$ cat config.mk
export PLATFORM = ihp-sg13g2
export DESIGN_NAME = br_resolve_unit_flat
export DESIGN_NICKNAME = d
export VERILOG_FILES = /design/src/rtl/br_resolve_unit_pkg.sv /design/src/rtl/br_resolve_unit_if.sv /design/src/rtl/br_resolve_unit_sat_counter.sv /design/src/rtl/br_resolve_unit.sv /design/src/flat_wrapper.sv
export SDC_FILE = /design/constraint.sdc
export NUM_CORES = 1
export LEC_CHECK = 0
export ABC_AREA = 1
export BUFFER_PORTS_ARGS = -buffer_cell sg13g2_buf_2
export CAP_MARGIN = 5
export CORE_ASPECT_RATIO = 2
export CORE_MARGIN = 20
export CORE_UTILIZATION = 30
export DETAILED_ROUTE_END_ITERATION = 10
export PLACE_DENSITY = 0.57
export SLEW_MARGIN = 5
export SYNTH_ARGS = -nofsm -noshare
export SYNTH_HDL_FRONTEND = slang
export SYNTH_HIERARCHICAL = 1
export SYNTH_SLANG_ARGS = --single-unit
export TNS_END_PERCENT = 20
$ cat constraint.sdc
create_clock -name clk -period 4.9 [get_ports clk]
set_input_delay 0.98 -clock clk [delete_from_list [all_inputs] [get_ports clk]]
set_output_delay 0.98 -clock clk [all_outputs]
set_load 0.05 [all_outputs]
$ cat src/rtl/br_resolve_unit_pkg.sv
// Shared RV32I types for EX-stage branch resolution: opcodes, the IF prediction word, FSM states.
package br_resolve_unit_pkg;
  localparam int RV_XLEN = 32;

  typedef enum logic [6:0] {
    op_lui   = 7'b0110111,
    op_auipc = 7'b0010111,
    op_jal   = 7'b1101111,
    op_jalr  = 7'b1100111,
    op_br    = 7'b1100011,
    op_load  = 7'b0000011,
    op_store = 7'b0100011,
    op_imm   = 7'b0010011,
    op_reg   = 7'b0110011
  } rv32i_opcode;

  // brp_alt is the path not predicted at IF; it is the correct PC whenever the guess was wrong.
  typedef struct packed {
    logic               predicted;
    logic               prediction;
    logic [RV_XLEN-1:0] brp_target;
    logic [RV_XLEN-1:0] brp_alt;
    logic               mispredicted;
  } rv32i_brp_word;

  typedef logic [1:0] br_res_state_t;
  localparam br_res_state_t IDLE     = 2'd0;
  localparam br_res_state_t REDIRECT = 2'd1;
  localparam br_res_state_t DRAIN    = 2'd2;
endpackage

$ cat src/rtl/br_resolve_unit_if.sv
// EX-side inputs, fetch redirect handshake, PHT training and counter outputs of the resolve unit.
interface br_resolve_unit_if
  import br_resolve_unit_pkg::*;
#(
  parameter int XLEN      = 32,
  parameter int CNT_W     = 32,
  parameter int PHT_IDX_W = 8
) ();
  logic                 ex_valid;
  rv32i_opcode          ex_opcode;
  logic [XLEN-1:0]      ex_pc;
  rv32i_brp_word        ex_brp;
  logic                 br_en;
  logic [XLEN-1:0]      jalr_target;
  logic                 redirect_valid;
  logic [XLEN-1:0]      redirect_pc;
  logic                 redirect_ready;
  logic                 flush_if_id;
  logic                 train_valid;
  logic [PHT_IDX_W-1:0] train_idx;
  logic                 train_taken;
  rv32i_brp_word        brp_ex_out;
  logic [CNT_W-1:0]     c_total;
  logic [CNT_W-1:0]     c_correct;
  logic [CNT_W-1:0]     c_redirect;

  modport slave (
    input  ex_valid, ex_opcode, ex_pc, ex_brp, br_en, jalr_target, redirect_ready,
    output redirect_valid, redirect_pc, flush_if_id, train_valid, train_idx, train_taken,
           brp_ex_out, c_total, c_correct, c_redirect
  );

  modport master (
    output ex_valid, ex_opcode, ex_pc, ex_brp, br_en, jalr_target, redirect_ready,
    input  redirect_valid, redirect_pc, flush_if_id, train_valid, train_idx, train_taken,
           brp_ex_out, c_total, c_correct, c_redirect
  );
endinterface

$ cat src/rtl/br_resolve_unit_sat_counter.sv
// Event counter that sticks at all-ones instead of wrapping.
module sat_counter #(
  parameter int W = 32
) (
  input  logic         clk,
  input  logic         rst,
  input  logic         i_inc,
  output logic [W-1:0] o_count
);
  logic [W-1:0] r_count;

  always_ff @(posedge clk) begin
    if (rst) begin
      r_count <= '0;
    end else if (i_inc && (r_count != {W{1'b1}})) begin
      r_count <= r_count + 1'b1;
    end
  end

  assign o_count = r_count;
endmodule

$ cat src/rtl/br_resolve_unit.sv
// EX branch resolution: checks the IF prediction, issues a registered fetch redirect with a
// one-slot drain, trains the PHT and keeps saturating accuracy counters.
module br_resolve_unit
  import br_resolve_unit_pkg::*;
#(
  parameter int XLEN      = 32,
  parameter int CNT_W     = 32,
  parameter int PHT_IDX_W = 8
) (
  input logic               clk,
  input logic               rst,
  br_resolve_unit_if.slave  bus
);
  br_res_state_t        r_state;
  logic [XLEN-1:0]      r_redirect_pc;
  logic                 r_train_valid;
  logic [PHT_IDX_W-1:0] r_train_idx;
  logic                 r_train_taken;

  logic            w_is_br;
  logic            w_is_jalr;
  logic            w_resolve;
  logic            w_br_mis;
  logic            w_redirect_req;
  logic [XLEN-1:0] w_next_pc;
  logic            w_unused_ok;

  assign w_is_br   = (bus.ex_opcode == op_br);
  assign w_is_jalr = (bus.ex_opcode == op_jalr);
  // Only IDLE resolves; anything arriving in REDIRECT/DRAIN is already on the wrong path.
  assign w_resolve = bus.ex_valid && (r_state == IDLE) &&
                     (w_is_br || w_is_jalr || (bus.ex_opcode == op_jal));
  assign w_br_mis       = w_is_br && (bus.br_en != bus.ex_brp.prediction);
  assign w_redirect_req = w_resolve && (w_br_mis || w_is_jalr);
  assign w_next_pc      = w_is_jalr ? {bus.jalr_target[XLEN-1:1], 1'b0} : bus.ex_brp.brp_alt;

  always_comb begin
    bus.brp_ex_out              = bus.ex_brp;
    bus.brp_ex_out.mispredicted = w_redirect_req;
  end

  always_ff @(posedge clk) begin
    if (rst) begin
      r_state       <= IDLE;
      r_redirect_pc <= '0;
      r_train_valid <= 1'b0;
      r_train_idx   <= '0;
      r_train_taken <= 1'b0;
    end else begin
      r_train_valid <= w_resolve && w_is_br;
      if (w_resolve && w_is_br) begin
        r_train_idx   <= bus.ex_pc[PHT_IDX_W+1:2];
        r_train_taken <= bus.br_en;
      end
      case (r_state)
        IDLE: begin
          if (w_redirect_req) begin
            r_state       <= REDIRECT;
            r_redirect_pc <= w_next_pc;
          end
        end
        REDIRECT: if (bus.redirect_ready) r_state <= DRAIN;
        DRAIN:    r_state <= IDLE;
        default:  r_state <= IDLE;
      endcase
    end
  end

  assign bus.redirect_valid = (r_state == REDIRECT);
  assign bus.redirect_pc    = r_redirect_pc;
  assign bus.flush_if_id    = bus.redirect_valid && bus.redirect_ready;
  assign bus.train_valid    = r_train_valid;
  assign bus.train_idx      = r_train_idx;
  assign bus.train_taken    = r_train_taken;

  sat_counter #(.W(CNT_W)) u_c_total (
    .clk(clk), .rst(rst), .i_inc(w_resolve && w_is_br), .o_count(bus.c_total)
  );
  sat_counter #(.W(CNT_W)) u_c_correct (
    .clk(clk), .rst(rst), .i_inc(w_resolve && w_is_br && !w_br_mis), .o_count(bus.c_correct)
  );
  sat_counter #(.W(CNT_W)) u_c_redirect (
    .clk(clk), .rst(rst), .i_inc(w_redirect_req), .o_count(bus.c_redirect)
  );

  assign w_unused_ok = &{1'b0, bus.ex_pc[XLEN-1:PHT_IDX_W+2], bus.ex_pc[1:0], bus.jalr_target[0]};
endmodule

$ cat src/flat_wrapper.sv
// flat-port wrapper written by rule: the top's interface ports become plain ports
module br_resolve_unit_flat import br_resolve_unit_pkg::*;
#(
  parameter int XLEN      = 32,
  parameter int CNT_W     = 32,
  parameter int PHT_IDX_W = 8
)
  (clk, rst, bus_ex_valid, bus_ex_opcode, bus_ex_pc, bus_ex_brp, bus_br_en, bus_jalr_target, bus_redirect_ready, bus_redirect_valid, bus_redirect_pc, bus_flush_if_id, bus_train_valid, bus_train_idx, bus_train_taken, bus_brp_ex_out, bus_c_total, bus_c_correct, bus_c_redirect);
  br_resolve_unit_if #(.XLEN(XLEN), .CNT_W(CNT_W), .PHT_IDX_W(PHT_IDX_W)) bus_i ();
  input logic clk;
  input logic rst;
  input wire logic [$bits(bus_i.ex_valid)-1:0] bus_ex_valid;
  input wire logic [$bits(bus_i.ex_opcode)-1:0] bus_ex_opcode;
  input wire logic [$bits(bus_i.ex_pc)-1:0] bus_ex_pc;
  input wire logic [$bits(bus_i.ex_brp)-1:0] bus_ex_brp;
  input wire logic [$bits(bus_i.br_en)-1:0] bus_br_en;
  input wire logic [$bits(bus_i.jalr_target)-1:0] bus_jalr_target;
  input wire logic [$bits(bus_i.redirect_ready)-1:0] bus_redirect_ready;
  output wire logic [$bits(bus_i.redirect_valid)-1:0] bus_redirect_valid;
  output wire logic [$bits(bus_i.redirect_pc)-1:0] bus_redirect_pc;
  output wire logic [$bits(bus_i.flush_if_id)-1:0] bus_flush_if_id;
  output wire logic [$bits(bus_i.train_valid)-1:0] bus_train_valid;
  output wire logic [$bits(bus_i.train_idx)-1:0] bus_train_idx;
  output wire logic [$bits(bus_i.train_taken)-1:0] bus_train_taken;
  output wire logic [$bits(bus_i.brp_ex_out)-1:0] bus_brp_ex_out;
  output wire logic [$bits(bus_i.c_total)-1:0] bus_c_total;
  output wire logic [$bits(bus_i.c_correct)-1:0] bus_c_correct;
  output wire logic [$bits(bus_i.c_redirect)-1:0] bus_c_redirect;
  assign bus_i.ex_valid = bus_ex_valid;
  assign bus_i.ex_opcode = bus_ex_opcode;
  assign bus_i.ex_pc = bus_ex_pc;
  assign bus_i.ex_brp = bus_ex_brp;
  assign bus_i.br_en = bus_br_en;
  assign bus_i.jalr_target = bus_jalr_target;
  assign bus_i.redirect_ready = bus_redirect_ready;
  assign bus_redirect_valid = bus_i.redirect_valid;
  assign bus_redirect_pc = bus_i.redirect_pc;
  assign bus_flush_if_id = bus_i.flush_if_id;
  assign bus_train_valid = bus_i.train_valid;
  assign bus_train_idx = bus_i.train_idx;
  assign bus_train_taken = bus_i.train_taken;
  assign bus_brp_ex_out = bus_i.brp_ex_out;
  assign bus_c_total = bus_i.c_total;
  assign bus_c_correct = bus_i.c_correct;
  assign bus_c_redirect = bus_i.c_redirect;
  br_resolve_unit #(.XLEN(XLEN), .CNT_W(CNT_W), .PHT_IDX_W(PHT_IDX_W)) u_core (.clk(clk), .rst(rst), .bus(bus_i));
endmodule
==> results of run 1 <==
-- metrics by stage --
| step | cell area (um2) | std cells | hold slack (ps) |
|---|---|---|---|
| after floorplan | 17780 | 1438 | 414.9 |
| after global placement | 19490 | 1647 | 296.1 |
| after detailed placement | 19490 | 1647 | 296.9 |
| after CTS | 21780 | 1708 | 303.0 |
| after global routing | 21780 | 1708 | 323.8 |
| final | 21780 | 1708 | 296.1 |
-- layer usage --
metal   vias up  track usage  part of all wire
Metal2     3631       0.1676              0.55
Metal4        0     0.001727             0.020
Metal5        -            0                 0
Metal1     4708            -                 -
Metal3       95       0.1030              0.43
-- power by group through the flow --
stage / clock [mW] / combinational [mW] / sequential, mW
after floorplan: 0 / 0.103 / 1.56
after global placement: 0 / 0.117 / 1.56
after detailed placement: 0 / 0.117 / 1.56
after CTS: 2.00 / 0.117 / 1.55
after global routing: 2.07 / 0.130 / 1.55
final: 1.97 / 0.118 / 1.55
-- layout make-up --
type	count	area (um2)
repair buffers	334	2890
tie cells	140	1016
flip-flops and latches	140	6858
clock buffers	49	2223
inverters	168	930.8
multi-input cells	865	7795
clock inverters	12	65.32
fillers	3566	33150
-- worst max-delay path, stage by stage, from the launching register on --
cell and delay, ps:
dfrbpq_1 260, nand2_2 110, nor3_2 150, nand4_1 310, nor3_2 210, nand4_1 320, nor3_2 230, nand4_1 340
nor3_2 190, nand4_1 430, nand2_2 120, buf_1 200, buf_1 220, nand2_1 80, nand2_1 40, nor2_1 30
-- cells in the final DEF (no fill, tap or decap), drive strengths merged --
| master | instances |
|---|---|
| xnor2 | 48 |
| nor3 | 36 |
| inv | 180 |
| tiehi | 140 |
| a21oi | 66 |
| nand2 | 274 |
| nor4 | 9 |
| nand3 | 92 |
| buf | 383 |
| nor2 | 217 |
| o21ai | 15 |
| nand2b | 12 |
| xor2 | 4 |
| nand4 | 18 |
| nor2b | 70 |
| and2 | 4 |
| dfrbpq | 140 |
-- worst min path at each step --
| stage | endpoint | slack (ps) |
|---|---|---|
| after floorplan | u_core/u_c_correct/o_count[31] | 410 |
| after global placement | u_core/u_c_correct/o_count[31] | 300 |
| after detailed placement | u_core/u_c_correct/o_count[31] | 300 |
| after CTS | u_core/u_c_correct/o_count[31] | 300 |
| after global routing | u_core/u_c_correct/o_count[2] | 320 |
| final | u_core/u_c_correct/o_count[31] | 300 |
-- kinds of logic (layout without fill, tap and decap cells) --
kind of cell	count (synthesis)	in the layout	share of synthesized area
AND/OR/NAND/NOR	732	732	0.3707
buffers and inverters	293	563	0.1256
flip-flops	140	140	0.4085
AO/OA/AOI/OAI	81	81	0.04863
XOR/XNOR	52	52	0.04495
other	4	140	0.001729
-- registers in the layout (all words and copies together) (netlist names) --
signal,flops
u_core/bus.train_valid,1
u_core/r_state,2
u_core/bus.redirect_pc,32
u_core/u_c_correct/o_count,32
u_core/u_c_redirect/o_count,32
u_core/bus.train_idx,8
u_core/u_c_total/o_count,32
u_core/bus.train_taken,1
==> results.cfg, run 1 <==
[status]
status = finished, violations left
violations = max-fanout violations

[critical_path]
r2r_slack_ps = 1540
r2r_cells = 15
timing.rr.start = u_core/u_c_total/o_count[0]
critPathCaptureType = flop
worstSetupEndpoint = u_core/u_c_total/o_count[25]
cp.arrival_ps = 3530
worstSetupPathType = flop to flop
startpoint = u_core/u_c_total/o_count[0]
required_ps = 5070
r2r_end = u_core/u_c_total/o_count[25]
critPathMaxFanout = 8
critPathLaunchType = flop

[global_routing]
grt_overflow_total = 0
antenna_found_initial = 0
first_global_vias = 8734
grt_pass1_wl_um = 59100
grt_max_degree = 17
grt_usage = 0.06657

[floorplanning]
die_w_um = 207.3
rows = 87
core_mm2 = 0.05493
initial_core_util = 0.3057
dieArea_mm2 = 0.07764
dieHeight_um = 374.6
nWellTaps = 0
io_pins = 350

[routing]
routed_wl_um = 38060
vias_per_cell = 4.938
wl_metal3_um = 16510
wl_per_cell_um = 22.28
drt_iter0_markers = 320
antenna_left = 0
drt_pass1_iterations = 4
metal4_length_um = 752
remaining_drc_errors = 0
num_vias = 8434
metal2Wirelength_um = 20800

[sta]
relSlewSlack = 0.8193
setup_viol = 0
max_freq_mhz = 297.5
finalClockSkew_ps = 14.52
period_minus_slack_ps = 3361
slew_viol_final = 0
hold_viol_final = 0
fin_setup_tns_ps = 0
rsz0062_at_grt = no
fin_ws_ps = 1539
tightest_slew_ps = 453.2
drv_fanout = 1
finalCritPeriodShare = 0.6859

[logic_synthesis]
synth_warnings = 7
synth_area_leaders = dfrbpq_1 41%, nand2_1 11%, nor2_1 6.7%
yosysTopAreaCell = dfrbpq_1
postSynthCellCount = 1302
synth_area_mm2 = 0.01679
ys_ff_latch = 140
synth_seq_area_share = 0.4085
netlist.area_leader.share = 0.4085
yosys-top-cells-count = 245 x nand2_1, 165 x inv_1, 155 x nor2_1, 140 x dfrbpq_1, 99 x buf_1
synth_most_common_cell = nand2_1
synth_cell_type_count = 25
synthFlopType = dfrbpq_1
syn_avg_cell_area_um2 = 12.90

[clocking]
cts_hold_buf = 0
clk_latency_ps = 300
cts-resized-gates = 0
clkTransAtPathRegs_ps = 20
cts_sinks = 140
cts_buffer_depth = 3
cts_buffers = 49
clock-root-buffer = buf_16
cts_tree = built
cts_htree_levels = 5
cts_setup_buffers = 0

[finish]
areaGrowthSynthToFinish_pct = 29.71
fin_util = 0.3965
drive_gt1_frac = 0.2506
antennaDiodeCount = 0
layout.nets = 1841

[pwr]
total_power_mw = 3.641
power.switching_mw = 0.5926
netSwitchingFraction = 0.1628
p_per_area_mw_per_mm2 = 167.2
cellLeakagePower_nw = 2183
p_seq_frac = 0.426
p_comb_frac = 0.032
internal-power_mw = 3.046
clkPwrFrac = 0.541
ir_worst_vdd_mv = 2.851

[placement]
pre_cts_ws_ps = 1538
routabilityCongestion = 0.5863
port_buffers = 257
hpwl_um = 30570

[hold_path]
min_delay_path_depth = 2
hp-class = flop to flop
hp-start = u_core/u_c_correct/o_count[31]

[flow_run]
maxCapViolCount = 0
Power figures use the tool's default switching activity.
==> run 2: changes to the inputs <==
--- a/config.mk
+++ b/config.mk
@@ -5,14 +5,14 @@
 export SDC_FILE = /design/constraint.sdc
 export NUM_CORES = 1
 export LEC_CHECK = 0
-export ABC_AREA = 1
+export ABC_AREA = 0
 export BUFFER_PORTS_ARGS = -buffer_cell sg13g2_buf_2
 export CAP_MARGIN = 5
 export CORE_ASPECT_RATIO = 2
 export CORE_MARGIN = 20
 export CORE_UTILIZATION = 30
 export DETAILED_ROUTE_END_ITERATION = 10
-export PLACE_DENSITY = 0.57
+export PLACE_DENSITY = 0.59
 export SLEW_MARGIN = 5
 export SYNTH_ARGS = -nofsm -noshare
 export SYNTH_HDL_FRONTEND = slang
==> constraint.sdc (replaced) <==
create_clock -name clk -period 3.2 [get_ports clk]
set_input_delay 0.64 -clock clk [delete_from_list [all_inputs] [get_ports clk]]
set_output_delay 0.64 -clock clk [all_outputs]
set_load 0.05 [all_outputs]
==> run 2 against run 1 <==
Effect of this change: the run still ends with max-fanout violations unresolved; via count shrank 13%; synthesized area shrank 11%; die area shrank 9.4%; worst setup slack lost 850 ps; critical path depth shrank 5; final cell count shrank 20%; critical path type is now primary input to flop; largest cell class is now flip-flops and latches; largest power group unchanged; highest routed layer unchanged.
==> results.cfg, run 2 <==
[clocking]
cts_buffers = 49
cts_buffer_depth = 3
clkTransAtPathRegs_ps = 20
cts_sinks = 140
clock-root-buffer = buf_16
cts_hold_buf = 0
cts-resized-gates = 0
clk_latency_ps = 300
cts_tree = built
cts_setup_buffers = 0
cts_htree_levels = 5

[routing]
drt_pass1_iterations = 4
vias_per_cell = 5.364
wl_per_cell_um = 25.65
num_vias = 7322
drt_iter0_markers = 283
routed_wl_um = 35020
antenna_left = 0
remaining_drc_errors = 0

[finish]
drive_gt1_frac = 0.2579
layout.nets = 1498
layout_commonest_cell = buf_2
fin_util = 0.4116
fillers = 3086
antennaDiodeCount = 0
layout_common_cells = 258 x buf_2, 140 x dfrbpq_1, 140 x tiehi
areaGrowthSynthToFinish_pct = 34.45

[global_routing]
grt_max_degree = 17
antenna_found_initial = 0
first_global_vias = 7410
grt_pass1_wl_um = 52530
grt_usage = 0.06645
grt_overflow_total = 0

[sta]
setup_viol = 0
finalClockSkew_ps = 7.583
finalCritPeriodShare = 0.7851
period_minus_slack_ps = 2512
drv_fanout = 1
hold_viol_final = 0
max_freq_mhz = 398.0
tightest_slew_ps = 397.8
fin_setup_tns_ps = 0
slew_viol_final = 0
relSlewSlack = 0.8414
rsz0062_at_grt = no

[logic_synthesis]
netlist.area_leader.share = 0.4591
postSynthCellCount = 956
synth_seq_area_share = 0.4591
synth_area_mm2 = 0.01494
synth_area_leaders = dfrbpq_1 46%, o21ai_1 5.5%, buf_1 5.0%
syn_avg_cell_area_um2 = 15.63
yosysTopAreaCell = dfrbpq_1
synth_cell_type_count = 33
synthFlopType = dfrbpq_1
yosys-top-cells-count = 140 x dfrbpq_1, 102 x buf_1, 91 x o21ai_1, 74 x a21oi_1, 69 x inv_1
ys_ff_latch = 140
synth_warnings = 7
synth_most_common_cell = dfrbpq_1

[floorplanning]
io_pins = 350
dieHeight_um = 355.6
core_mm2 = 0.04880
rows = 82
initial_core_util = 0.3061
nWellTaps = 0
die_w_um = 197.8
dieArea_mm2 = 0.07033

[placement]
port_buffers = 257
hpwl_um = 28070
routabilityCongestion = 0.6036

[critical_path]
worstSetupPathType = primary input to flop
cp.arrival_ps = 2680
required_ps = 3360
critPathCaptureType = flop
critPathLaunchType = primary input
critPathMaxFanout = 7

[status]
status = finished, violations left
violations = max-fanout violations

[pwr]
ir_worst_vdd_mv = 4.300
total_power_mw = 5.568
p_per_area_mw_per_mm2 = 277.2
cellLeakagePower_nw = 1907

[flow_run]
maxCapViolCount = 0

[hold_path]
hp-class = flop to flop
==> run 2: power breakdown <==
| part | internal, mW | switching, mW |
|---|---|---|
| registers | 2.38 | 0.000622 |
| logic | 0.0630 | 0.125 |
| clock network | 2.23 | 0.775 |
| total | 4.66 | 0.901 |
==> run 2: through the flow <==
| step | setup slack, ps | cells | hold WS [ps] | cell area (um2) |
|---|---|---|---|---|
| after floorplan | 847.5 | 1092 | 411.1 | 15930 |
| after global placement | 409.7 | 1304 | 310.7 | 17800 |
| after detailed placement | 338.5 | 1304 | 313.8 | 17800 |
| after CTS | 674.8 | 1365 | 321.0 | 20090 |
| after global routing | 458.1 | 1365 | 341.9 | 20090 |
| final | 687.7 | 1365 | 320.6 | 20090 |
==> run 2: cell type report <==
cell class / count / area [um2] / area share
clock buffers: 49 / 2223 / 0.1106
clock inverters: 12 / 65.32 / 0.003252
multi-input cells: 627 / 6701 / 0.3336
repair buffers: 328 / 2849 / 0.1418
flip-flops and latches: 140 / 6858 / 0.3414
inverters: 69 / 375.6 / 0.01870
tie cells: 140 / 1016 / 0.05058
==> run 2: cells by family (layout without fill, tap and decap cells) <==
family / count (synthesis) / after routing / synth area share
AO/OA/AOI/OAI: 183 / 183 / 0.1177
XOR/XNOR: 31 / 31 / 0.03012
buffers and inverters: 185 / 458 / 0.09048
flip-flops: 140 / 140 / 0.4591
multiplexers: 40 / 40 / 0.04858
other: 4 / 140 / 0.001943
AND/OR/NAND/NOR: 373 / 373 / 0.2521
==> run 2: path summary, 6_finish.rpt <==
| path | start | end | slack (ps) | cells past startpoint |
|---|---|---|---|---|
| hold reg to reg | u_core/u_c_redirect/o_count[4] | u_core/u_c_redirect/o_count[4] | 320 | 2 |
| hold / removal | u_core/u_c_redirect/o_count[4] | u_core/u_c_redirect/o_count[4] | 320 | 2 |
| setup / recovery | bus_ex_opcode[4] | u_core/u_c_redirect/o_count[27] | 690 | 10 |
| setup reg to reg | u_core/r_state[1] | u_core/u_c_redirect/o_count[27] | 1030 | 9 |
==> run 2: metal layers <==
| metal | up-vias | global-route usage | routed length, um | part of all wire |
|---|---|---|---|---|
| Metal1 | 4016 | - | - | - |
| Metal2 | 3220 | 0.1756 | 19260 | 0.55 |
| Metal3 | 86 | 0.09825 | 15050 | 0.43 |
| Metal4 | 0 | 0.0002497 | 707 | 0.020 |
| Metal5 | - | 0 | 0 | 0 |
==> run 2: worst max-delay path, stage by stage <==
cell      delay (ps)
buf_2             60
nand3b_1         210
or4_1            250
or2_1            130
inv_1            100
nand2_1          190
nor4_2           330
nand4_1          420
or3_2            270
a21oi_1           80
==> run 3: changes to the inputs <==
--- a/config.mk
+++ b/config.mk
@@ -12,7 +12,7 @@
 export CORE_MARGIN = 20
 export CORE_UTILIZATION = 30
 export DETAILED_ROUTE_END_ITERATION = 10
-export PLACE_DENSITY = 0.59
+export PLACE_DENSITY = 0.61
 export SLEW_MARGIN = 5
 export SYNTH_ARGS = -nofsm -noshare
 export SYNTH_HDL_FRONTEND = slang
==> constraint.sdc (replaced) <==
create_clock -name clk -period 2 [get_ports clk]
set_input_delay 0.4 -clock clk [delete_from_list [all_inputs] [get_ports clk]]
set_output_delay 0.4 -clock clk [all_outputs]
set_load 0.05 [all_outputs]
==> run 3 against run 2 <==
Effect of this change: the flow still finishes with violations (max-fanout violations); register-to-register slack worse by 790 ps; routed wire length down 0.11%; sequential power up 60%; clock skew up 6.1 ps; count of clock-buffer cells in the layout unchanged; total power up 60%; die area unchanged; combinational power up 63%; design area up 2.1%; non-clock buffer count up 37; highest routed layer unchanged; largest cell class unchanged; first-iteration DRC count up 17%; final cell count up 2.7%.
==> results.cfg, run 3 (synthesis gave the netlist of run 2 again) <==
[status]
status = finished, violations left
violations = max-fanout violations

[routing]
drt_pass1_iterations = 4
vias_per_cell = 5.332
wl_per_cell_um = 24.95
antenna_left = 0
remaining_drc_errors = 0
routed_wl_um = 34980
drt_iter0_markers = 332
num_vias = 7475

[critical_path]
timing.rr.start = u_core/r_state[1]
slowest_stage = or4_1
max_stage_delay_ps = 250
critPathMaxFanout = 6
crit_top_cell = buf_2
cp_num_cells = 13
r2r_cells = 12
critPathCaptureType = flop
cp.arrival_ps = 1960
required_ps = 2160
critPathLaunchType = primary input
worstSetupPathType = primary input to flop
crit_buf_inv = 5
crit_chain = buf_2 > nand3b_1 > or4_1 > nor2_1 > buf_2 > nand2_2 > nor4_2 > buf_2 > nand4_1 > buf_4 > buf_1 > o21ai_1 > a21oi_1
cp_top_family = simple AND/OR/NAND/NOR gates
startpoint = bus_ex_opcode[4]

[global_routing]
metal2_usage = 0.1661
first_global_vias = 7507
grt_usage = 0.06566
grt_pass1_wl_um = 52690
grt_overflow_total = 0
grt-busiest-layer = Metal2
grt_max_degree = 17
grtUsagemetal3 = 0.1026
metal4_usage = 0.0006243
antenna_found_initial = 0

[clocking]
clkTransAtPathRegs_ps = 20
cts_tree = built
cts_buffers = 49
clock-root-buffer = buf_16
clk_latency_ps = 300
cts_sinks = 140
cts-resized-gates = 0
cts_hold_buf = 0
cts_setup_buffers = 0
cts_buffer_depth = 3
cts_htree_levels = 5

[pwr]
total_power_mw = 8.920
p_per_area_mw_per_mm2 = 434.9
cellLeakagePower_nw = 1896
ir_worst_vdd_mv = 4.497

[finish]
areaGrowthSynthToFinish_pct = 37.28
layout.nets = 1535
fillers = 3012
layout_common_cells = 269 x buf_2, 140 x dfrbpq_1, 140 x tiehi
drive_gt1_frac = 0.2725
multiInputGateArea_mm2 = 0.006722
final_cell_area_mm2 = 0.02051
seqCellArea_mm2 = 0.006858
layout_commonest_cell = buf_2
antennaDiodeCount = 0

[floorplanning]
core_mm2 = 0.04880
initial_core_util = 0.3061
dieArea_mm2 = 0.07033
dieHeight_um = 355.6
rows = 82
nWellTaps = 0
io_pins = 350
die_w_um = 197.8

[sta]
drv_fanout = 1
finalClockSkew_ps = 13.71
setup_viol = 0
fin_setup_tns_ps = 0
whs_ps = 277.8
slew_viol_final = 0
max_freq_mhz = 557.4
hold_viol_final = 0
fin_ws_ps = 205.9
relSlewSlack = 0.8344
period_minus_slack_ps = 1794
finalCritPeriodShare = 0.8970
rsz0062_at_grt = no
tightest_slew_ps = 415.1

[placement]
port_buffers = 257
pre_cts_ws_ps = -77.43
dpl-instance-area_mm2 = 0.01822
hpwl_um = 27900
routabilityCongestion = 0.5704

[flow_run]
maxCapViolCount = 0

[hold_path]
min_delay_path_depth = 2
hp-start = bus_ex_opcode[2]
hp-class = primary input to flop
run 3: layout make-up:
cell class / count / share of cell area
multi-input cells: 627 / 0.3278
clock buffers: 49 / 0.1084
flip-flops and latches: 140 / 0.3344
inverters: 69 / 0.01840
repair buffers: 365 / 0.1584
tie cells: 140 / 0.04954
clock inverters: 12 / 0.003185
run 3: worst paths after layout:
check	endpoint	slack, ps
worst max-delay path	u_core/u_c_total/o_count[28]	210
worst min-delay path	u_core/bus.train_valid	280
worst min register to register	u_core/u_c_redirect/o_count[4]	320
worst max register to register	u_core/u_c_total/o_count[28]	240
run 3: power by group:
part / internal (mW) / switching [mW]
combinational: 0.104 / 0.202
clock: 3.56 / 1.25
sequential: 3.80 / 0.000939
run 3: per-layer routing:
metal,wire length [um],vias up
Metal2,18910,3293
Metal1,-,4085
Metal5,0,-
Metal4,350,0
Metal3,15720,97
run 3: metrics by stage:
| step | instances | util |
|---|---|---|
| 2_1_floorplan | 1092 | - |
| 3_3_place_gp | 1341 | 0.3734 |
| 3_5_place_dp | 1341 | 0.3734 |
| 4_1_cts | 1402 | 0.4203 |
| 5_1_grt | 1402 | 0.4203 |
| 6_report | 1402 | 0.4203 |
